File: config.mk
export PLATFORM = asap7
export DESIGN_NAME = memory_arbiter
export DESIGN_NICKNAME = d
export VERILOG_FILES = /design/src/rtl/memory_arbiter_pkg.sv /design/src/rtl/memory_arbiter_rr_arbiter_2.sv /design/src/rtl/memory_arbiter.sv
export SDC_FILE = /design/constraint.sdc
export NUM_CORES = 1
export LEC_CHECK = 0
export BUFFER_PORTS_ARGS = -buffer_cell BUFx2_ASAP7_75t_R
export CORE_MARGIN = 1
export CORE_UTILIZATION = 48
export CORNER = BC
export CTS_CLUSTER_DIAMETER = 15
export CTS_CLUSTER_SIZE = 28
export DETAILED_ROUTE_END_ITERATION = 16
export PLACE_DENSITY = 0.85
export SETUP_SLACK_MARGIN = 15.0
export SLEW_MARGIN = 20
export SYNTH_ARGS = -nofsm -noshare
export SYNTH_HDL_FRONTEND = slang
export SYNTH_SLANG_ARGS = --single-unit
File: constraint.sdc
# times in ps, capacitances in fF
create_clock -name clk_i -period 140 [get_ports clk_i]
set_input_delay 28 -clock clk_i [delete_from_list [all_inputs] [get_ports clk_i]]
set_output_delay 28 -clock clk_i [all_outputs]
set_load 1 [all_outputs]
File: src/rtl/memory_arbiter_pkg.sv
// Shared definitions for the byte-memory sequencing arbiter.
// State encodings, bus widths and the latched command record.
// Imported by the arbiter top and its round-robin sub-block.
package memory_arbiter_pkg;

    localparam int ADDR_W = 2;
    localparam int DATA_W = 8;

    localparam logic [2:0] ST_IDLE   = 3'd0;
    localparam logic [2:0] ST_SETUP  = 3'd1;
    localparam logic [2:0] ST_STROBE = 3'd2;
    localparam logic [2:0] ST_HOLD   = 3'd3;
    localparam logic [2:0] ST_SAMPLE = 3'd4;
    localparam logic [2:0] ST_DONE   = 3'd5;

    localparam logic GNT_A = 1'b0;
    localparam logic GNT_B = 1'b1;

    // Transaction captured at grant; later requester changes are ignored.
    typedef struct packed {
        logic              we;
        logic [ADDR_W-1:0] addr;
        logic [DATA_W-1:0] wdata;
    } cmd_t;

endpackage

File: src/rtl/memory_arbiter_rr_arbiter_2.sv
// Two-way round-robin grant decision, purely combinational.
// Latency: zero cycles; decision is consumed by the parent FSM in IDLE.
// Backpressure: none; enable gates the grant so busy periods never grant.
module rr_arbiter_2
    import memory_arbiter_pkg::*;
(
    input  logic req_a_i,
    input  logic req_b_i,
    input  logic last_grant_i,
    input  logic enable_i,
    output logic grant_valid_o,
    output logic grant_o,
    output logic last_grant_o
);

    // On a tie the requester not served last wins; otherwise the lone requester.
    always_comb begin
        grant_o = GNT_A;
        if (req_a_i && req_b_i) begin
            grant_o = ~last_grant_i;
        end else if (req_b_i) begin
            grant_o = GNT_B;
        end
        grant_valid_o = enable_i && (req_a_i || req_b_i);
        last_grant_o  = grant_valid_o ? grant_o : last_grant_i;
    end

endmodule

File: src/rtl/memory_arbiter.sv
// Serialises two requesters onto one byte-memory port with setup/strobe/hold.
// Latency: write ack 3+STROBE_CYCLES cycles after grant edge, read ack 3 cycles.
// Backpressure: requests are only arbitrated in IDLE; others wait with req held.
module memory_arbiter
    import memory_arbiter_pkg::*;
#(
    parameter int STROBE_CYCLES = 1
) (
    input  logic              clk_i,
    input  logic              reset_i,
    input  logic              req_a_i,
    input  logic              we_a_i,
    input  logic [ADDR_W-1:0] addr_a_i,
    input  logic [DATA_W-1:0] wdata_a_i,
    output logic              ack_a_o,
    output logic [DATA_W-1:0] rdata_a_o,
    input  logic              req_b_i,
    input  logic              we_b_i,
    input  logic [ADDR_W-1:0] addr_b_i,
    input  logic [DATA_W-1:0] wdata_b_i,
    output logic              ack_b_o,
    output logic [DATA_W-1:0] rdata_b_o,
    output logic [ADDR_W-1:0] mem_addr_o,
    output logic [DATA_W-1:0] mem_data_o,
    output logic              mem_store_o,
    input  logic [DATA_W-1:0] mem_q_i,
    output logic              busy_o
);

    localparam logic [3:0] STROBE_LAST = 4'(STROBE_CYCLES - 1);

    logic [2:0]        state_q, state_d;
    cmd_t              cmd_q, cmd_d;
    logic              gnt_q, gnt_d;
    logic              last_grant_q, last_grant_d;
    logic [3:0]        strb_cnt_q, strb_cnt_d;
    logic [DATA_W-1:0] rdata_a_q, rdata_a_d;
    logic [DATA_W-1:0] rdata_b_q, rdata_b_d;

    logic grant_valid;
    logic grant;
    logic last_grant_nxt;

    rr_arbiter_2 u_rr (
        .req_a_i      (req_a_i),
        .req_b_i      (req_b_i),
        .last_grant_i (last_grant_q),
        .enable_i     (state_q == ST_IDLE),
        .grant_valid_o(grant_valid),
        .grant_o      (grant),
        .last_grant_o (last_grant_nxt)
    );

    // State and datapath registers; reset drops mem_store at once via state.
    always_ff @(posedge clk_i or posedge reset_i) begin
        if (reset_i) begin
            state_q      <= ST_IDLE;
            cmd_q        <= '0;
            gnt_q        <= GNT_A;
            last_grant_q <= GNT_B;
            strb_cnt_q   <= '0;
            rdata_a_q    <= '0;
            rdata_b_q    <= '0;
        end else begin
            state_q      <= state_d;
            cmd_q        <= cmd_d;
            gnt_q        <= gnt_d;
            last_grant_q <= last_grant_d;
            strb_cnt_q   <= strb_cnt_d;
            rdata_a_q    <= rdata_a_d;
            rdata_b_q    <= rdata_b_d;
        end
    end

    // Next-state sequencing plus command capture, strobe count and read capture.
    always_comb begin
        state_d      = state_q;
        cmd_d        = cmd_q;
        gnt_d        = gnt_q;
        last_grant_d = last_grant_nxt;
        strb_cnt_d   = strb_cnt_q;
        rdata_a_d    = rdata_a_q;
        rdata_b_d    = rdata_b_q;
        case (state_q)
            ST_IDLE: begin
                if (grant_valid) begin
                    gnt_d   = grant;
                    cmd_d   = (grant == GNT_B) ? cmd_t'{we_b_i, addr_b_i, wdata_b_i}
                                               : cmd_t'{we_a_i, addr_a_i, wdata_a_i};
                    state_d = ST_SETUP;
                end
            end
            ST_SETUP:  state_d = cmd_q.we ? ST_STROBE : ST_SAMPLE;
            ST_STROBE: begin
                if (strb_cnt_q == STROBE_LAST) begin
                    strb_cnt_d = '0;
                    state_d    = ST_HOLD;
                end else begin
                    strb_cnt_d = strb_cnt_q + 4'd1;
                end
            end
            ST_HOLD:   state_d = ST_DONE;
            ST_SAMPLE: begin
                if (gnt_q == GNT_B) begin
                    rdata_b_d = mem_q_i;
                end else begin
                    rdata_a_d = mem_q_i;
                end
                state_d = ST_DONE;
            end
            ST_DONE:   state_d = ST_IDLE;
            default:   state_d = ST_IDLE;
        endcase
    end

    // Outputs decoded from state only, so store and acks are glitch-free.
    always_comb begin
        busy_o      = (state_q != ST_IDLE);
        mem_store_o = (state_q == ST_STROBE);
        ack_a_o     = (state_q == ST_DONE) && (gnt_q == GNT_A);
        ack_b_o     = (state_q == ST_DONE) && (gnt_q == GNT_B);
    end

    assign mem_addr_o = cmd_q.addr;
    assign mem_data_o = cmd_q.wdata;
    assign rdata_a_o  = rdata_a_q;
    assign rdata_b_o  = rdata_b_q;

endmodule

==> flow_summary.ini, run 1 <==
[route]
drt_iter0_markers = 51
wl_m4_microns = 76
drt_wl_total_microns = 730
vias = 2567
wl_per_cell_microns = 1.79
drc = 0
firstDrtPassIters = 3
ant_nets = 0
wl_m3_microns = 368
wl_m2_microns = 255
via_per_inst = 6.31

[outcome]
status = finished with violations
violations = setup timing

[clocking]
clock_sinks = 36
cts_htree_levels = 2
cts_inserted_buffers = 5
clock_latency_ps = 40
cts_tree = done
cts_root_buffer = BUFx2
cts_max_path_buffers = 2
clk_pin_slew_worst_paths_ps = 28

[layout]
area_growth_pct = 46.4
post-route-util_pct = 72.0
nets = 382
final_common_cell = BUFx3
instances_no_fill = 407
antennaDiodeCount = 0
layout-drive-gt1-share_pct = 59.6
fillers = 273
layout_common_cells = 71 x BUFx3, 40 x BUFx2, 36 x DFFASRHQNx1, 36 x TIEHIx1, 33 x INVx1

[place]
place_inst = 356
portBuffers = 63
place_congestion = 0.543
dp_hpwl_microns = 464

[critical_path]
rr_worst_depth = 7
end_kind = output port
crit_required_ps = 112
critical-path-max-stage-delay_ps = 49
path_cells = BUFx6f > INVx4 > OR4x1 > INVx1 > BUFx3
cp_max_fo = 4
crit_path_start_kind = register
crit_type = register to output port
crit_arrival_ps = 156
critPathSlowestCell = DFFASRHQNx1

[floorplan]
die_w_microns = 9.96
io-pin-count = 64
num_rows = 29
initial_core_util_pct = 49.2
die-area_sq_um = 99.1
die_h_microns = 9.96
core_region_area_sq_um = 61.7

[grt]
grt_remaining_overflow = 0
grt_pass1_vias = 2421
grt_max_degree = 20
grt_pass1_wl_microns = 1100
grt.total_usage_pct = 8.70

[power]
leakage_nw = 23.9
ir_worst_vdd_v = 0.0141
power_density_mw_per_mm2 = 63400

[timing]
rsz0062_at_grt = true
finClkSkew_ps = 3.82
tns_ps = -961
fin_ws_ps = -44.3
fmax_mhz = 5430
fin_crit_ps = 184
finalHoldViolCount = 0
setup_viol = 41
slew_violations = 0
post-route-period-util_pct = 132
hold_ws_ps = 7.61
worst_pin_slew_ps = 65.6
slew_headroom_pct = 79.5

[flow_run]
drv_cap = 0

[yosys]
synth_warnings = 1
postSynthAreaPerCell_sq_um = 0.147
synth_cell_types = 28
seq_area_frac_synth_pct = 44.9
ys_ff_latch = 36
syn_area_sq_um = 30.4
synth_cells = 207

[hold_path]
hp-class = input port to asynchronous set/reset pin
## layout make-up
class / instances / area, sq um / share of cell area [%]
timing repair buffer: 122 / 11.6 / 26.2
tie: 36 / 1.57 / 3.54
tap: 58 / 1.69 / 3.80
inverter: 38 / 1.82 / 4.10
clock buffer: 7 / 0.831 / 1.87
clock inverter: 1 / 0.102 / 0.230
sequential: 36 / 13.6 / 30.7
multi-input combinational: 109 / 13.2 / 29.6
## layer usage
layer  GRT usage [%]  share of wire, %  vias to the layer above
M5              3.02               4.1                        0
M2              18.4                35                     1362
M1                 -                 -                      966
M6                 0                 0                        0
M3              17.8                50                      197
M4              3.23                10                       42
M7                 0                 0                        -
## cell families after synthesis
group,count (synthesis),synth area share [%]
DFF,36,44.9
and+or+nand+nor,34,12.4
xor gates and xnor gates,3,1.58
buffers and inverters,63,12.6
AOI/OAI and AO/OA,70,28.4
other,1,0.144
## metrics by stage
stage,power [mW],setup slack (ps),area [sq um]
2_1_floorplan,1.71,-9.03,32.1
6_report,2.82,-44.3,44.5
5_1_grt,2.91,-49.4,44.5
4_1_cts,2.58,-44.3,42.4
3_5_place_dp,1.94,-3.36,38.1
3_3_place_gp,1.93,-2.64,38.1
## worst paths after layout
kind / startpoint / endpoint / slack [ps]
max in group asynchronous: reset_i / strb_cnt_q[0] / 82
max: state_q[1] / ack_b_o / -44
min: reset_i / rdata_a_o[2] / 8
min reg2reg: strb_cnt_q[0] / strb_cnt_q[0] / 43
min in group clk_i: mem_q_i[0] / rdata_a_o[0] / 18
max reg2reg: state_q[1] / last_grant_q / -34
## sequential cells by signal, indices dropped and copies added, names as in the netlist, 2 cells and up
signal / count
mem_addr_o: 2
mem_data_o: 8
rdata_a_o: 8
rdata_b_o: 8
state_q: 3
strb_cnt_q: 4
## where the power goes
| part | internal [mW] | switching (mW) |
|---|---|---|
| clock | 0.151 | 0.142 |
| combinational | 1.09 | 0.722 |
| sequential | 0.642 | 0.0688 |
| total | 1.89 | 0.933 |
## cell usage after synthesis
cell type    instances  area, sq um
INVx1               37         1.62
DFFASRHQNx1         36         13.6
OA211x2             24         2.80
BUFx2               18         1.31
OA21x2              18         1.84
AO21x1              15         1.31
OA31x2              11         2.41
OR4x1               10         1.02
OR4x2                7        0.816
BUFx6f               4        0.583
AND4x2               3        0.350
BUFx3                3        0.262
AND3x1               2        0.175
AND4x1               2        0.204
NAND2x2              2        0.292
OR5x1                2        0.233
XNOR2x2              2        0.321
AND2x2               1       0.0875
AND3x4               1        0.204
AND5x1               1        0.117
INVx2                1       0.0583
NAND2x1              1       0.0875
NOR2x1               1       0.0875
OAI21x1              1        0.117
OAI22x1              1        0.146
OR2x2                1       0.0875
TIEHIx1              1       0.0437
XOR2x2               1        0.160
## critical path: cells and delay by family (launching register included)
kind          cells  cell delay [ps]
simple gates      1               24
buf+inv           4               42
flops             1               49
## what timing repair did
| action | 4_1_cts | 5_1_grt |
|---|---|---|
| setup buffers | 24 | 15 |
| hold endpoints to repair | 16 | 0 |
| resized for setup | 43 | 12 |
| cloned | 2 | 1 |
| endpoints found under the setup margin | 66 | 66 |
| pin swaps | 16 | 12 |
| hold buffers | 1 | 0 |
No activity file was read; power rests on OpenSTA's default activity.
==> run 2: changes to the inputs <==
--- a/config.mk
+++ b/config.mk
@@ -5,7 +5,7 @@
 export SDC_FILE = /design/constraint.sdc
 export NUM_CORES = 1
 export LEC_CHECK = 0
-export BUFFER_PORTS_ARGS = -buffer_cell BUFx2_ASAP7_75t_R
+export BUFFER_PORTS_ARGS = -buffer_cell BUFx3_ASAP7_75t_R
 export CORE_MARGIN = 1
 export CORE_UTILIZATION = 48
 export CORNER = BC
==> flow_summary.ini, run 2 (same netlist as run 1, synthesis figures left out) <==
[power]
power_density_mw_per_mm2 = 62600
ir_worst_vdd_v = 0.0144
power_mw = 2.86
leakage_nw = 25.1

[clocking]
clk_pin_slew_worst_paths_ps = 26
cts_htree_levels = 2
clock_sinks = 36
cts_tree = done
clock_latency_ps = 40
cts_inserted_buffers = 5
cts_root_buffer = BUFx2
cts_max_path_buffers = 2

[floorplan]
die-area_sq_um = 99.1
core_region_area_sq_um = 61.7
initial_core_util_pct = 49.2
die_h_microns = 9.96
num_rows = 29
io-pin-count = 64
die_w_microns = 9.96

[layout]
design_area_sq_um = 45.7
instances_no_fill = 418
layout_common_cells = 115 x BUFx3, 36 x DFFASRHQNx1, 36 x TIEHIx1, 32 x INVx1, 24 x OA211x2
nets = 393
post-route-util_pct = 74.1
regArea_sq_um = 13.6
antennaDiodeCount = 0
fillers = 252
area_growth_pct = 50.5
multi_input_area_sq_um = 13.3
layout-drive-gt1-share_pct = 61.4
final_common_cell = BUFx3

[timing]
finalHoldViolCount = 0
post-route-period-util_pct = 133
worst_pin_slew_ps = 53.3
rsz0062_at_grt = true
slew_headroom_pct = 83.3
fin_crit_ps = 186
setup_viol = 39
fmax_mhz = 5390
fin_ws_ps = -45.5
finClkSkew_ps = 3.33
tns_ps = -1097
slew_violations = 0

[place]
place_area_sq_um = 38.8
place_congestion = 0.539
place_inst = 355
dp_hpwl_microns = 486
portBuffers = 63

[route]
vias = 2665
drc = 0
drt_wl_total_microns = 784
ant_nets = 0
via_per_inst = 6.38
drt_iter0_markers = 35
wl_m3_microns = 413
wl_per_cell_microns = 1.88
wl_m4_microns = 90
firstDrtPassIters = 4
wl_m2_microns = 245

[critical_path]
rr_worst_depth = 7
timing.rr.end = gnt_q
critical-path-max-stage-delay_ps = 50
path_cells = BUFx6f > INVx4 > OR4x1 > INVx1 > BUFx3
cp_max_fo = 5
critPathSlowestCell = DFFASRHQNx1
crit_required_ps = 112
crit_arrival_ps = 158
crit_family = flip-flops
rrSetupSlack_ps = -34
crit_path_start_kind = register
path_buf_inv = 4
crit_type = register to output port
end_kind = output port
r2r-start = state_q[1]

[grt]
grt_pass1_wl_microns = 1160
grt_remaining_overflow = 0
busiest_layer = M3
grt_max_degree = 18
grt.total_usage_pct = 9.17
m2_usage_pct = 18.6
use_m4_pct = 3.23
m3_usage_pct = 19.6
grt_pass1_vias = 2482

[outcome]
violations = setup timing
status = finished with violations

[hold_path]
hp-class = input port to asynchronous set/reset pin

[flow_run]
drv_cap = 0
==> run 2: cell count changes in the layout (fill, tap and decap cells not counted), moves of 2 or more <==
cell	change
BUFx6f	+3
BUFx3	+44
INVx2	+2
BUFx12f	-2
BUFx2	-34
==> run 2: worst reg2reg max path, stage by stage (launching register included) <==
cell and delay (ps):
DFFASRHQNx1 50, BUFx3 18, AND3x4 18, BUFx12f 14, BUFx6f 13, BUFx12f 13, OA211x2 29, AO21x1 17
==> run 2: area by class of cell <==
class	instances	area share [%]
Timing Repair Buffer	133	28.2
Tap cell	58	3.70
Tie cell	36	3.44
Clock buffer	6	1.31
Inverter	38	3.98
Multi-Input combinational cell	109	29.1
Clock inverter	2	0.351
Sequential cell	36	29.8
==> run 2: worst max-delay path by stage <==
stage | cells past startpoint | startpoint | endpoint
5_1_grt | 5 | state_q[1] | ack_b_o
4_1_cts | 4 | state_q[2] | ack_b_o
3_3_place_gp | 3 | state_q[1] | mem_data_o[6]
6_report | 5 | state_q[1] | ack_b_o
3_5_place_dp | 3 | state_q[1] | mem_data_o[7]
2_1_floorplan | 3 | state_q[2] | strb_cnt_q[2]
==> run 2: repair_timing <==
item | in CTS | in global routing
pin swaps | 19 | 9
endpoints found under the hold margin | 11 | 0
resized for setup | 18 | 13
setup endpoints to repair | 66 | 66
setup buffers | 25 | 24
hold buffers | 1 | 0
cloned | 3 | 2
==> run 2: power breakdown <==
part	internal (mW)	total [mW]	switching [mW]
clock	0.105	0.248	0.143
combinational	1.16	1.90	0.743
sequential	0.642	0.715	0.0728
total	1.90	2.86	0.958
==> run 2: stage by stage <==
stage	hold slack, ps	setup WS (ps)
floorplan	38.1	-9.03
global placement	35.8	-2.05
detailed placement	35.6	-4.69
CTS	4.26	-42.7
global route	2.22	-51.2
finish	3.25	-45.5
==> run 2: layer usage <==
layer  share of wire, %  up-vias
M1                    -      988
M2                   31     1414
M3                   53      218
M4                   11       45
M5                  4.3        0
M6                    0        0
M7                    0        -
==> run 3: changes to the inputs <==
==> constraint.sdc (replaced) <==
# times in ps, capacitances in fF
create_clock -name clk_i -period 140 [get_ports clk_i]
set_input_delay 21 -clock clk_i [delete_from_list [all_inputs] [get_ports clk_i]]
set_output_delay 21 -clock clk_i [all_outputs]
set_load 1 [all_outputs]
==> flow_summary.ini, run 3 (same netlist as run 1, synthesis figures left out) <==
[outcome]
status = finished with violations
violations = setup timing

[critical_path]
end_kind = register
crit_required_ps = 175
path_buf_inv = 4
critical-path-max-stage-delay_ps = 54
r2r-start = state_q[2]
critPathSlowestCell = DFFASRHQNx1
crit_type = register to register
crit_arrival_ps = 216
cp_max_fo = 10
crit_family = buffers and inverters
setup.worst_path.start = state_q[2]
path_cells = BUFx3 > AND3x4 > BUFx6f > BUFx3 > BUFx12f > OA211x2 > AO21x1
crit_top_cell = BUFx3
crit_path_start_kind = register

[layout]
layout-drive-gt1-share_pct = 61.3
instances_no_fill = 420
layout_common_cells = 113 x BUFx3, 36 x DFFASRHQNx1, 36 x TIEHIx1, 34 x INVx1, 24 x OA211x2
final_common_cell = BUFx3
area_growth_pct = 51.6
design_area_sq_um = 46.1
nets = 395
fillers = 252
antennaDiodeCount = 0

[grt]
grt_max_degree = 18
grt.total_usage_pct = 9.17
grt_pass1_vias = 2402
grt_remaining_overflow = 0
grt_pass1_wl_microns = 1120

[timing]
finClkSkew_ps = 4.42
slew_headroom_pct = 83.4
setup_viol = 40
post-route-period-util_pct = 129
fin_crit_ps = 181
fmax_mhz = 5520
finalHoldViolCount = 0
worst_pin_slew_ps = 53.3
rsz0062_at_grt = true
fin_ws_ps = -41.2
slew_violations = 0

[flow_run]
drv_cap = 0

[route]
firstDrtPassIters = 3
wl_per_cell_microns = 1.85
drc = 0
vias = 2643
via_per_inst = 6.29
top_layer = M5
drt_iter0_markers = 34
ant_nets = 0
drt_wl_total_microns = 775
wl_m2_microns = 247
wl_m3_microns = 421
wl_m4_microns = 69

[floorplan]
die_w_microns = 9.96
core_region_area_sq_um = 61.7
initial_core_util_pct = 49.2
num_rows = 29
io-pin-count = 64
die_h_microns = 9.96
die-area_sq_um = 99.1

[clocking]
cts_inserted_buffers = 5
clock_sinks = 36
cts_tree = done
clk_pin_slew_worst_paths_ps = 28
cts_root_buffer = BUFx2
clock_latency_ps = 40
cts_max_path_buffers = 2
cts_htree_levels = 2

[place]
portBuffers = 63
place_congestion = 0.558
place_area_sq_um = 38.7
dp_hpwl_microns = 480
place_inst = 355
dp_worst_setup_slack_ps = -7.68

[power]
power_density_mw_per_mm2 = 62200
ir_worst_vdd_v = 0.0134
leakage_nw = 25.5

[hold_path]
hold_start = mem_q_i[0]
hp-class = input port to register
==> run 3: changes by cell type in the layout (fill, tap and decap cells not counted) <==
cell and change:
AND3x1 -1, AND3x4 +1, BUFx12f -1, BUFx2 +2, BUFx3 -2, BUFx4 -1
BUFx6f +5, INVx1 +2, INVx2 -2, INVx4 -1
==> run 3: through the flow <==
stage	hold slack, ps	total power, mW	TNS (ps)	utilization [%]
floorplan	40.3	1.71	-167	-
finish	9.85	2.87	-1125	74.6
global route	7.78	2.94	-1252	74.6
CTS	10.9	2.58	-875	70.4
detailed placement	29.2	2.02	-147	62.6
global placement	28.7	1.99	-95.3	62.6
==> run 3: worst register-to-register path, delay by kind of cell (launching register included) <==
family          cells  stage delay, ps
compound gates      2              45
simple gates        1              19
flops               1              54
buf+inv             4              60
==> run 3: what timing repair did <==
| item | in CTS | in global routing |
|---|---|---|
| resized for setup | 22 | 13 |
| hold endpoints to repair | 6 | 0 |
| pin swaps | 14 | 11 |
| endpoints found under the setup margin | 66 | 66 |
| hold buffers | 2 | 0 |
| gates cloned | 2 | 0 |
| setup buffers | 30 | 23 |
==> run 3: report_power, final <==
part	switching [mW]	internal, mW
combinational	0.739	1.17
clock	0.133	0.109
sequential	0.0734	0.642
==> run 3: cell type report <==
type / count / area (sq um) / share of cell area (%)
well taps: 58 / 1.69 / 3.67
clock buffers: 7 / 0.671 / 1.46
tie cells: 36 / 1.57 / 3.42
multi-input cells: 109 / 13.4 / 29.2
flip-flops and latches: 36 / 13.6 / 29.6
inverters: 38 / 1.79 / 3.89
repair buffers: 135 / 13.2 / 28.6
clock inverters: 1 / 0.0729 / 0.158
==> run 3: final timing paths <==
| check | cells after the start | end | slack, ps |
|---|---|---|---|
| setup / recovery | 7 | gnt_q | -41 |
| hold reg to reg | 1 | strb_cnt_q[0] | 44 |
| setup reg to reg | 7 | gnt_q | -41 |
| min in group asynchronous | 4 | mem_data_o[6] | 11 |
| max in group asynchronous | 5 | gnt_q | 81 |
| hold / removal | 3 | rdata_b_o[0] | 10 |
==> run 3: per-layer routing <==
metal,global-route usage [%],vias up
M5,3.97,0
M7,0,-
M4,2.73,41
M6,0,0
M3,20.1,170
M1,-,992
M2,17.6,1440
